===== config.mk =====
export PLATFORM = asap7
export DESIGN_NAME = alu_arbiter
export DESIGN_NICKNAME = d
export VERILOG_FILES = /design/src/rtl/alu_pkg.sv /design/src/rtl/rr_arb2.sv /design/src/rtl/alu_arbiter.sv
export SDC_FILE = /design/constraint.sdc
export NUM_CORES = 1
export LEC_CHECK = 0
export BUFFER_PORTS_ARGS = -buffer_cell BUFx2_ASAP7_75t_R
export CAP_MARGIN = 20
export CORE_MARGIN = 1.5
export CORE_UTILIZATION = 50
export CORNER = TC
export CTS_CLUSTER_DIAMETER = 20
export DETAILED_ROUTE_END_ITERATION = 8
export GPL_TIMING_DRIVEN = 0
export PLACE_DENSITY = 0.84
export SETUP_SLACK_MARGIN = 15.0
export SLEW_MARGIN = 5
export SYNTH_ARGS = -nofsm -noshare
export SYNTH_HDL_FRONTEND = slang
export SYNTH_SLANG_ARGS = --single-unit

===== constraint.sdc =====
# times in ps, capacitances in fF
create_clock -name clk -period 965 [get_ports clk]
set_input_delay 193 -clock clk [delete_from_list [all_inputs] [get_ports clk]]
set_output_delay 193 -clock clk [all_outputs]
set_load 2 [all_outputs]

===== src/rtl/alu_pkg.sv =====
// Shared types for the ALU arbiter: op codes, FSM states, latency counter width.
// Latency: none, declarations only.
// Backpressure: none, declarations only.
package alu_pkg;

   localparam int LAT_W = 4;

   typedef enum logic [2:0] {
      ADD = 3'd0,
      SUB,
      AND,
      OR,
      XOR,
      SLL,
      SRA
   } alu_op_t;

   typedef enum logic [1:0] {
      IDLE,
      EXEC,
      RESP
   } arb_state_t;

   // Operand bundle as it is presented to the ALU.
   typedef struct packed {
      logic [31:0] a;
      logic [31:0] b;
      logic [2:0]  op;
      logic        is_fp;
   } alu_req_t;

endpackage


===== src/rtl/rr_arb2.sv =====
// Two-way round-robin arbiter; the requester that lost the last grant wins a tie.
// Latency: grant is combinational from req; priority flips on the edge where update is high.
// Backpressure: none; the caller strobes update only when the grant is actually taken.
module rr_arb2 (
   input  logic       clk,
   input  logic       rst,
   input  logic [1:0] req,
   input  logic       update,
   output logic [1:0] grant
);

   logic prio;  // 1: requester 1 wins a tie

   // A lone requester always wins; on a tie the priority holder wins.
   always_comb begin
      grant = req;
      if (req == 2'b11) begin
         grant = prio ? 2'b10 : 2'b01;
      end
   end

   // Hand priority to the requester that was not granted.
   always_ff @(posedge clk or posedge rst) begin
      if (rst) begin
         prio <= 1'b0;
      end else if (update && (|grant)) begin
         prio <= grant[0];
      end
   end

endmodule


===== src/rtl/alu_arbiter.sv =====
// Shares one combinational ALU between the integer and FP issue paths, round-robin.
// Latency: result sampled L cycles after accept (L = INT_LATENCY or FP_LATENCY); rsp_valid follows.
// Backpressure: no request accepted while busy; response held until the owner's rsp_ready.
module alu_arbiter
   import alu_pkg::*;
#(
   parameter int FP_LATENCY  = 3,
   parameter int INT_LATENCY = 1
) (
   input  logic             clk,
   input  logic             rst,
   input  logic [1:0]       req_valid,
   output logic [1:0]       req_ready,
   input  logic [1:0][31:0] req_a,
   input  logic [1:0][31:0] req_b,
   input  logic [1:0][2:0]  req_op,
   input  logic [1:0]       req_is_fp,
   output logic [31:0]      alu_a,
   output logic [31:0]      alu_b,
   output logic [2:0]       alu_op,
   output logic             alu_is_fp,
   input  logic [31:0]      alu_result,
   output logic [1:0]       rsp_valid,
   input  logic [1:0]       rsp_ready,
   output logic [31:0]      rsp_result,
   output logic             busy
);

   // Counter loads are latency-1 so that count 0 lands on the sampling edge.
   localparam logic [LAT_W-1:0] FP_LOAD  = LAT_W'(FP_LATENCY - 1);
   localparam logic [LAT_W-1:0] INT_LOAD = LAT_W'(INT_LATENCY - 1);

   arb_state_t       state, state_nxt;
   logic [1:0]       grant;
   logic             accept;
   logic             owner;   // requester that owns the in-flight op
   logic [LAT_W-1:0] cnt;
   alu_req_t         sel;

   rr_arb2 u_rr_arb2 (
      .clk    (clk),
      .rst    (rst),
      .req    (req_valid),
      .update (accept),
      .grant  (grant)
   );

   // Payload of the granted requester.
   always_comb begin
      if (grant[1]) begin
         sel = {req_a[1], req_b[1], req_op[1], req_is_fp[1]};
      end else begin
         sel = {req_a[0], req_b[0], req_op[0], req_is_fp[0]};
      end
   end

   // State register.
   always_ff @(posedge clk or posedge rst) begin
      if (rst) begin
         state <= IDLE;
      end else begin
         state <= state_nxt;
      end
   end

   // Next state and handshake outputs; ready is masked while reset is held.
   always_comb begin
      state_nxt = state;
      req_ready = 2'b00;
      rsp_valid = 2'b00;
      accept    = 1'b0;
      case (state)
         IDLE: begin
            if ((|req_valid) && !rst) begin
               accept    = 1'b1;
               req_ready = grant;
               state_nxt = EXEC;
            end
         end
         EXEC: begin
            if (cnt == '0) begin
               state_nxt = RESP;
            end
         end
         RESP: begin
            rsp_valid[owner] = 1'b1;
            if (rsp_ready[owner]) begin
               state_nxt = IDLE;
            end
         end
         default: state_nxt = IDLE;
      endcase
   end

   assign busy = (state != IDLE);

   // Operand capture on accept, latency countdown, result capture at count 0.
   always_ff @(posedge clk or posedge rst) begin
      if (rst) begin
         alu_a      <= '0;
         alu_b      <= '0;
         alu_op     <= '0;
         alu_is_fp  <= 1'b0;
         owner      <= 1'b0;
         cnt        <= '0;
         rsp_result <= '0;
      end else if (accept) begin
         alu_a     <= sel.a;
         alu_b     <= sel.b;
         alu_op    <= sel.op;
         alu_is_fp <= sel.is_fp;
         owner     <= grant[1];
         cnt       <= sel.is_fp ? FP_LOAD : INT_LOAD;
      end else if (state == EXEC) begin
         if (cnt == '0) begin
            rsp_result <= alu_result;
         end else begin
            cnt <= cnt - LAT_W'(1);
         end
      end
   end

endmodule


==> impl_results.md, run 1 <==
* CTS buffer count at 9
* Total number of vias at 5811
* H-tree levels at 3
* Full die area at 219.6 sq um
* Final WL at 1953 microns
* Vias/cell at 6.464
* Root buf cell: BUFx4
* Main synth FF type: DFFASRHQNx1
* Yosys reg bits at 108
* Cell area after layout at 99.68 sq um
* Rel. slew slack at 67.37%
* Total congestion overflow at 0
* RD Place Congestion at 0.5722
* Clock buffer depth at 2
* DR DRC count at 0
* Worst setup SP type: input port
* CTS Sinks at 108
* CP required at 772 ps
* Number of global-route vias before repair at 5896
* Die height at 14.82 microns
* First-pass GRT wire length at 2944 microns
* Worst Setup End Kind: primary output
* Final min period at 561.4 ps
* Peak supply drop at 0.002575 V
* Footprint of the multi-input gates at 21.42 sq um
* Clock Latency Late Sink at 65 ps
* Post-synthesis sequential area ratio at 58.62%
* Initial core utilization at 51.10%
* GR Util All Layers at 10.65%
* Fin. max-slew vios at 0
* Gates resized, CTS repair at 0
* Placed inst area at 98.08 sq um
* Async SR Flop Fraction at 100.0%
* Share of layout cells above drive strength 1 at 53.14%
* Synth warn at 1
* Final setup fails at 0
* Number of port buffers at 278
* TritonCTS clock tree: done
* Clk slew on worst S/H paths at 28 ps
* Hold_buf cts at 0
* Remaining antenna violation count at 0
* Die width at 14.82 microns
* Initial DRC count at 221
* Final hold violation count at 0
* RSZ-0062 raised after global routing: false
* Worst-path maximum fanout at 10
* Final Skew at 3.912 ps
* Filler cell count at 685
* Synth-to-layout area growth at 42.74%
* I/O Pins at 279
* Total area of sequential cells at 40.94 sq um
* Min-Delay Path Class: register to register
* Leakage at 0.06662 uW
* Worst EP arrival at 368 ps
* Post-Syn Area per Cell at 0.1699 sq um
* Setup TNS at 0 ps
* Max Cap Violations at 0
* Layout Cells excl Fill at 899
* Post-DP HPWL at 1628 microns
* Placed insts at 884
* Ant. Diodes at 0
* Most common cell after layout, fill and taps aside: BUFx2
* WS Path Type: input port to primary output
* Most frequent cells in the layout: BUFx2, DFFASRHQNx1, TIEHIx1
* Core Rows at 43
* Final period utilization at 58.18%
* Core Area at 136.7 sq um
* Pwr Density at 6829 mW/mm^2
* Setup Fix Bufs, Post-CTS at 0
* Distinct cell type count after synthesis at 28
* Core Util, Final at 72.94%
* Largest net degree at the start of global routing at 44
* Gate Count Post-Synth at 411
* WL/cell at 2.172 microns
* Worst-margin pin slew at 104.4 ps
* Synth Cell Area at 69.84 sq um
* First drt pass iteration count at 4
* Status: complete, no violations
* Max Clk Rate at 1781 MHz
* Nets at 983
[report_power, final]
group | internal [uW] | switching [uW] | leakage [uW]
combinational | 182 | 165 | 0.0445
clock | 26.4 | 41.4 | 0.00193
sequential | 233 | 33.1 | 0.0202
total | 441 | 240 | 0.0666
[metal layers]
layer	GRT usage [%]	wire length, microns	vias up
M4	6.422	350	135
M7	0	0	-
M5	5.926	185	0
M2	21.77	608	2982
M1	-	-	2115
M6	0	0	0
M3	19.13	810	579
[worst paths after layout]
check                                 startpoint                    endpoint  slack [ps]  cells past startpoint
min reg2reg                alu_is_fp$_DFFE_PP0P_       alu_is_fp$_DFFE_PP0P_          58                      1
max in group asynchronous                    rst  rsp_result[27]$_DFFE_PP0P_         696                      4
min                        alu_is_fp$_DFFE_PP0P_       alu_is_fp$_DFFE_PP0P_          58                      1
min in group asynchronous                    rst  u_rr_arb2.prio$_DFFE_PP0P_         151                      2
max                                 req_valid[1]                req_ready[1]         404                      7
max reg2reg                 state[1]$_DFFE_PP0P_       alu_b[16]$_DFFE_PP0P_         693                      4
[cells by family after synthesis]
logic type | Yosys count | share of synthesized area [%]
buffers and inverters | 137 | 10.65
DFF | 108 | 58.62
AOI/OAI and AO/OA | 107 | 22.78
and+or+nand+nor | 56 | 7.432
xor gates and xnor gates | 2 | 0.4593
other | 1 | 0.06263
[cells in the mapped netlist (2+ instances only)]
master / n / area share (%)
OAI21x1: 2 / 0.33
INVx1: 108 / 6.8
OA222x2: 67 / 17
BUFx12f: 2 / 0.75
NAND2x1: 36 / 4.5
XOR2x2: 2 / 0.46
OA21x2: 33 / 4.8
OR3x1: 4 / 0.50
AO21x1: 2 / 0.25
OR4x1: 2 / 0.29
AND2x2: 2 / 0.25
BUFx2: 22 / 2.3
BUFx6f: 3 / 0.63
DFFASRHQNx1: 108 / 59
AND3x1: 4 / 0.50
NOR2x1: 2 / 0.25
[flip-flops by register name (all words and copies together) (netlist names)]
register and count:
alu_op 3, owner 1, rsp_result 32, cnt 4, u_rr_arb2.prio 1, alu_a 32, alu_b 32, state 2
alu_is_fp 1
[stage by stage]
step / hold slack [ps] / power, uW / worst slack [ps]
final: 58.22 / 680.7 / 403.6
after global routing: 59.59 / 705.4 / 396.6
after global placement: 58.87 / 612.5 / 397.4
after CTS: 58.59 / 684.0 / 403.6
after floorplan: 56.40 / 505.6 / 457.6
after detailed placement: 59.67 / 618.7 / 404.1
[cell type report]
class                      count  share of cell area [%]
tie                          108                   4.739
tap                           86                   2.516
inverter                     109                   4.827
sequential                   108                   41.07
multi-input combinational    165                   21.49
buffer                        28                   2.662
timing repair buffer         280                   21.09
clock inverter                 3                  0.2633
clock buffer                  12                   1.346
[worst max-delay path, stage by stage]
cell	delay, ps
BUFx2	19
INVx2	10
AO21x1	26
OR3x2	45
BUFx2	36
INVx1	13
BUFx2	22
(Power assumes the default switching activity.)
==> inputs of run 2 (changes only) <==
--- a/config.mk
+++ b/config.mk
@@ -8,12 +8,12 @@
 export BUFFER_PORTS_ARGS = -buffer_cell BUFx2_ASAP7_75t_R
 export CAP_MARGIN = 20
 export CORE_MARGIN = 1.5
-export CORE_UTILIZATION = 50
+export CORE_UTILIZATION = 47
 export CORNER = TC
 export CTS_CLUSTER_DIAMETER = 20
 export DETAILED_ROUTE_END_ITERATION = 8
 export GPL_TIMING_DRIVEN = 0
-export PLACE_DENSITY = 0.84
+export PLACE_DENSITY = 0.79
 export SETUP_SLACK_MARGIN = 15.0
 export SLEW_MARGIN = 5
 export SYNTH_ARGS = -nofsm -noshare
==> constraint.sdc (replaced) <==
# times in ps, capacitances in fF
create_clock -name clk -period 531 [get_ports clk]
set_input_delay 106.2 -clock clk [delete_from_list [all_inputs] [get_ports clk]]
set_output_delay 106.2 -clock clk [all_outputs]
set_load 2 [all_outputs]
==> run 2 against run 1 <==
Compared with the run above:
- clock power grew 130%
- setup slack worse by 290 ps
- cell area rose by 0.77%
- critical path depth down 2
- clock skew is 1.1 ps higher
- core utilization decreased by 3.3 points
- register-to-register slack worse by 430 ps
- final cell count grew 0.33%
- critical endpoint is now req_ready[0]
==> impl_results.md, run 2 (synthesized netlist as in run 1, its figures left out) <==
* Final setup fails at 0 (unchanged)
* Gates resized, CTS repair at 0 (unchanged)
* Initial DRC count at 161 (was 221)
* RSZ-0062 raised after global routing: false (unchanged)
* Initial core utilization at 48.38% (was 51.10%)
* Critical path's largest stage delay at 89 ps (was 45 ps)
* Worst-margin pin slew at 123.7 ps (was 104.4 ps)
* Max Clk Rate at 2406 MHz
* Clock buffer depth at 2 (unchanged)
* Post-DP HPWL at 1617 microns (was 1628 microns)
* Most frequent cells in the layout: BUFx2, DFFASRHQNx1, TIEHIx1 (unchanged)
* Number of global-route vias before repair at 5934 (was 5896)
* Synth-to-layout area growth at 43.84% (was 42.74%)
* Core Rows at 44 (was 43)
* Min-Delay Path Class: input port to register (was register to register)
* Vias/cell at 6.492 (was 6.464)
* Pwr Density at 12620 mW/mm^2 (was 6829 mW/mm^2)
* Worst EP arrival at 309 ps (was 368 ps)
* Peak supply drop at 0.002893 V (was 0.002575 V)
* Clock Latency Late Sink at 66 ps (was 65 ps)
* CP required at 425 ps (was 772 ps)
* Root buf cell: BUFx4 (unchanged)
* Final period utilization at 78.26%
* GR Util All Layers at 10.09% (was 10.65%)
* Final Skew at 5.027 ps (was 3.912 ps)
* Largest regs: alu_a x32, alu_b x32, rsp_result x32 (unchanged)
* WS Path Type: register to primary output (was input port to primary output)
* CP most frequent cell: BUFx2 (unchanged)
* CTS Sinks at 108 (unchanged)
* Largest net degree at the start of global routing at 43 (was 44)
* First-pass GRT wire length at 2955 microns (was 2944 microns)
* Placed insts at 886 (was 884)
* DR DRC count at 0 (unchanged)
* Setup TNS at 0 ps (unchanged)
* Core Area at 144.3 sq um (was 136.7 sq um)
* First drt pass iteration count at 4 (unchanged)
* Full die area at 230.7 sq um (was 219.6 sq um)
* Final hold violation count at 0 (unchanged)
* Worst Path Buf+Inv at 3 (was 5)
* Remaining antenna violation count at 0 (unchanged)
* RD Place Congestion at 0.5849 (was 0.5722)
* Fin. max-slew vios at 0 (unchanged)
* Worst-path maximum fanout at 10 (unchanged)
* Max Cap Violations at 0 (unchanged)
* Cell family with the largest share of critical-path delay: flip-flops (was buffers and inverters)
* Status: complete, no violations (unchanged)
* Final min period at 415.6 ps
* Worst Setup End Kind: primary output (unchanged)
* Setup Fix Bufs, Post-CTS at 0 (unchanged)
* TritonCTS clock tree: done (unchanged)
* Die height at 15.19 microns (was 14.82 microns)
* Total number of vias at 5856 (was 5811)
* I/O Pins at 279 (unchanged)
* WL/cell at 2.139 microns (was 2.172 microns)
* Ordered cell list for the critical path: NAND2x2 -> OR3x1 -> BUFx2 -> INVx1 -> BUFx2 (was BUFx2 -> INVx2 -> AO21x1 -> OR3x2 -> BUFx2 -> INVx1 -> BUFx2)
* Rel. slew slack at 61.35% (was 67.37%)
* CTS buffer count at 9 (unchanged)
* Die width at 15.19 microns (was 14.82 microns)
* Most common cell after layout, fill and taps aside: BUFx2 (unchanged)
* Layout Cells excl Fill at 902 (was 899)
* Nets at 983 (unchanged)
* Clk slew on worst S/H paths at 30 ps (was 28 ps)
* Ant. Diodes at 0 (unchanged)
* Slowest library cell on the worst path: DFFASRHQNx1 (was OR3x2)
* H-tree levels at 3 (unchanged)
* Worst setup SP type: register (was input port)
* Number of port buffers at 278 (unchanged)
* Final WL at 1929 microns (was 1953 microns)
* Share of layout cells above drive strength 1 at 53.19% (was 53.14%)
* Total congestion overflow at 0 (unchanged)
* Leakage at 0.06785 uW (was 0.06662 uW)
* Hold_buf cts at 0 (unchanged)
==> run 2: report_power, final <==
group          leakage, uW  switching, uW  internal, uW
sequential          0.0202           58.6           423
clock              0.00315           74.0          84.0
combinational       0.0445            298           330
==> run 2: layer usage <==
layer | wire length [microns] | track usage, % | up-vias
M7 | 0 | 0 | -
M5 | 203 | 6.515 | 2
M6 | 0 | 0 | 2
M1 | - | - | 2116
M3 | 812 | 18.20 | 552
M2 | 587 | 19.17 | 3029
M4 | 325 | 6.372 | 155
==> run 2: layout make-up <==
class / count / area (sq um)
fillers: 717 / 43.89
flip-flops and latches: 108 / 40.94
multi-input cells: 165 / 21.42
repair buffers: 280 / 21.02
inverters: 109 / 4.811
tie cells: 108 / 4.724
plain buffers: 28 / 2.654
well taps: 88 / 2.566
clock buffers: 16 / 2.318
==> run 2: worst reg2reg max path: cells and delay by family (launching register included) <==
family | cells | stage delay (ps)
flip-flops | 1 | 89
AND/OR/NAND/NOR | 2 | 75
buffers and inverters | 1 | 44
AO/OA/AOI/OAI | 1 | 41
==> run 2: worst paths after layout <==
check | slack, ps | to | depth (start not counted) | start
setup reg to reg | 266 | alu_b[19]$_DFFE_PP0P_ | 4 | state[1]$_DFFE_PP0P_
hold / removal | 57 | rsp_result[22]$_DFFE_PP0P_ | 2 | alu_result[22]
max in group asynchronous | 360 | alu_a[12]$_DFFE_PP0P_ | 3 | rst
setup / recovery | 115 | req_ready[0] | 5 | state[1]$_DFFE_PP0P_
hold reg to reg | 59 | alu_is_fp$_DFFE_PP0P_ | 1 | alu_is_fp$_DFFE_PP0P_
min in group asynchronous | 68 | alu_b[14]$_DFFE_PP0P_ | 2 | rst
==> run 2: through the flow <==
step | hold slack, ps | utilization, % | cell area (sq um) | power, uW | setup WS, ps
finish | 57.29 | 69.60 | 100.5 | 1268 | 115.4
global route | 53.09 | 69.60 | 100.5 | 1314 | 99.17
CTS | 55.31 | 69.60 | 100.5 | 1276 | 111.1
detailed placement | 59.39 | 67.99 | 98.14 | 1121 | 143.7
global placement | 58.80 | 67.44 | 97.35 | 1113 | 46.83
floorplan | 56.40 | - | 74.52 | 918.8 | 136.8
==> inputs of run 3 (changes only) <==
--- a/config.mk
+++ b/config.mk
@@ -8,12 +8,12 @@
 export BUFFER_PORTS_ARGS = -buffer_cell BUFx2_ASAP7_75t_R
 export CAP_MARGIN = 20
 export CORE_MARGIN = 1.5
-export CORE_UTILIZATION = 47
+export CORE_UTILIZATION = 43
 export CORNER = TC
 export CTS_CLUSTER_DIAMETER = 20
 export DETAILED_ROUTE_END_ITERATION = 8
 export GPL_TIMING_DRIVEN = 0
-export PLACE_DENSITY = 0.79
+export PLACE_DENSITY = 0.77
 export SETUP_SLACK_MARGIN = 15.0
 export SLEW_MARGIN = 5
 export SYNTH_ARGS = -nofsm -noshare
==> constraint.sdc (replaced) <==
# times in ps, capacitances in fF
create_clock -name clk -period 360 [get_ports clk]
set_input_delay 72 -clock clk [delete_from_list [all_inputs] [get_ports clk]]
set_output_delay 72 -clock clk [all_outputs]
set_load 2 [all_outputs]
==> run 3 against run 2 <==
Compared with the run above:
- cell area increased by 0.64%
- setup slack got worse by 86 ps
- global-route usage decreased by 0.70 points
- die area increased by 7.4%
- combinational power increased by 53%
- final cell count increased by 1.6%
- critical endpoint unchanged
==> impl_results.md, run 3 (synthesized netlist as in run 1, its figures left out) <==
* Status: complete, no violations (unchanged)
* Critical path's largest stage delay at 64 ps (was 89 ps)
* CP required at 288 ps (was 425 ps)
* H-tree levels at 3 (unchanged)
* Clock Latency Late Sink at 66 ps (about the same)
* Pwr Density at 18360 mW/mm^2 (was 12620 mW/mm^2)
* Final Skew at 5.542 ps (was 5.027 ps)
* Clock buffer depth at 2 (unchanged)
* Final period utilization at 91.93%
* Fin worst setup slack at 29.04 ps (was 115.4 ps)
* Worst Setup End Kind: primary output (unchanged)
* Fin. max-slew vios at 0 (unchanged)
* Total number of vias at 5836 (was 5856)
* Worst setup SP type: register (unchanged)
* RSZ-0062 raised after global routing: false (unchanged)
* Largest regs: alu_a x32, alu_b x32, rsp_result x32 (unchanged)
* Largest net degree at the start of global routing at 46 (was 43)
* First-pass GRT wire length at 2966 microns (was 2955 microns)
* Layout Cells excl Fill at 916 (was 902)
* Worst Path Buf+Inv at 4 (was 3)
* Placed insts at 890 (was 886)
* Core Rows at 46 (was 44)
* Peak supply drop at 0.004022 V (was 0.002893 V)
* Full die area at 247.9 sq um (was 230.7 sq um)
* Final hold violation count at 0 (unchanged)
* Leakage at 0.06872 uW (was 0.06785 uW)
* Most common cell after layout, fill and taps aside: BUFx2 (unchanged)
* RD Place Congestion at 0.5917 (was 0.5849)
* Max Clk Rate at 3022 MHz
* Slowest library cell on the worst path: DFFASRHQNx1 (unchanged)
* Worst EP arrival at 259 ps (was 309 ps)
* Final setup fails at 0 (unchanged)
* Cell family with the largest share of critical-path delay: buffers and inverters (was flip-flops)
* First drt pass iteration count at 4 (unchanged)
* Worst-path maximum fanout at 10 (unchanged)
* Nets at 994 (was 983)
* Initial core utilization at 44.31% (was 48.38%)
* Rel. slew slack at 73.17% (was 61.35%)
* Die height at 15.74 microns (was 15.19 microns)
* Ordered cell list for the critical path: BUFx3 -> OAI21x1 -> OR3x2 -> BUFx4f -> INVx1 -> BUFx2 (was NAND2x2 -> OR3x1 -> BUFx2 -> INVx1 -> BUFx2)
* Number of global-route vias before repair at 5648 (was 5934)
* Remaining antenna violation count at 0 (unchanged)
* Core Area at 157.6 sq um (was 144.3 sq um)
* Share of layout cells above drive strength 1 at 53.88% (was 53.19%)
* Post-DP HPWL at 1625 microns (was 1617 microns)
* Min-Delay Path Class: input port to register (unchanged)
* Setup TNS at 0 ps (unchanged)
* Total congestion overflow at 0 (unchanged)
* Most frequent cells in the layout: BUFx2, DFFASRHQNx1, TIEHIx1 (unchanged)
* Max Cap Violations at 0 (unchanged)
* Worst slack at placement at 43.60 ps (was 143.7 ps)
* WL/cell at 2.138 microns (was 2.139 microns)
* Worst-margin pin slew at 85.86 ps (was 123.7 ps)
* Clk slew on worst S/H paths at 29 ps (was 30 ps)
* CTS buffer count at 9 (unchanged)
* Final hold slack at 23.92 ps (was 57.29 ps)
* Final min period at 331.0 ps
* Vias/cell at 6.371 (was 6.492)
* I/O Pins at 279 (unchanged)
* CTS Sinks at 108 (unchanged)
* Ant. Diodes at 0 (unchanged)
* WS Path Type: register to primary output (unchanged)
* Synth-to-layout area growth at 44.76% (was 43.84%)
* Filler cell count at 806 (was 717)
* TritonCTS clock tree: done (unchanged)
* DR DRC count at 0 (unchanged)
* Number of port buffers at 278 (unchanged)
* Die width at 15.74 microns (was 15.19 microns)
* GR Util All Layers at 9.390% (was 10.09%)
* Initial DRC count at 128 (was 161)
* Root buf cell: BUFx4 (unchanged)
* Final WL at 1958 microns (was 1929 microns)
==> run 3: worst reg2reg max path, delay by kind of cell, from the launching register on <==
| kind | cells | stage delay (ps) |
|---|---|---|
| and+or+nand+nor | 1 | 23 |
| AOI/OAI and AO/OA | 1 | 30 |
| DFF | 1 | 75 |
| buffers and inverters | 4 | 120 |
==> run 3: final timing paths <==
path,to,startpoint,slack (ps),cells past startpoint
max,req_ready[0],u_rr_arb2.prio$_DFFE_PP0P_,29,6
min,rsp_result[3]$_DFFE_PP0P_,alu_result[3],24,2
max reg2reg,rsp_result[18]$_DFFE_PP0P_,state[0]$_DFFE_PP0P_,95,6
min reg2reg,alu_is_fp$_DFFE_PP0P_,alu_is_fp$_DFFE_PP0P_,58,1
max in group asynchronous,rsp_result[19]$_DFFE_PP0P_,rst,215,4
min in group asynchronous,alu_a[28]$_DFFE_PP0P_,rst,29,2
==> run 3: report_power, final <==
group	total (uW)	switching, uW	internal [uW]
sequential	705	80.9	624
clock	192	104	88.2
combinational	959	454	506
total	1860	639	1220
==> run 3: what timing repair did <==
item,in CTS,in global routing
endpoints found under the setup margin,2,2
gates cloned,0,0
pin swaps,3,2
setup buffers,6,5
hold buffers,0,0
resized for setup,5,1
==> run 3: area by class of cell <==
type | instances | area [sq um] | area share, %
clock buffer | 15 | 1.750 | 1.731
multi-input combinational | 165 | 21.43 | 21.20
tie | 108 | 4.724 | 4.673
timing repair buffer | 291 | 21.99 | 21.75
tap | 92 | 2.683 | 2.654
sequential | 108 | 40.94 | 40.50
inverter | 109 | 4.811 | 4.759
buffer | 28 | 2.770 | 2.740
==> run 3: layer usage <==
layer  up-vias  part of all wire [%]  track usage, %  routed length [microns]
M1        2137                     -               -                        -
M2        2977                    31           18.74                      611
M3         573                    42           16.71                      827
M4         149                    18           6.090                      343
M5           0                   8.9           5.284                      175
M6           0                     0               0                        0
M7           -                     0               0                        0
==> run 3: through the flow <==
stage / utilization (%) / cell area, sq um / power (uW)
after floorplan: - / 74.53 / 1354
after global placement: 61.85 / 97.48 / 1642
after detailed placement: 62.34 / 98.25 / 1656
after CTS: 63.85 / 100.6 / 1858
after global routing: 64.14 / 101.1 / 1927
final: 64.14 / 101.1 / 1857
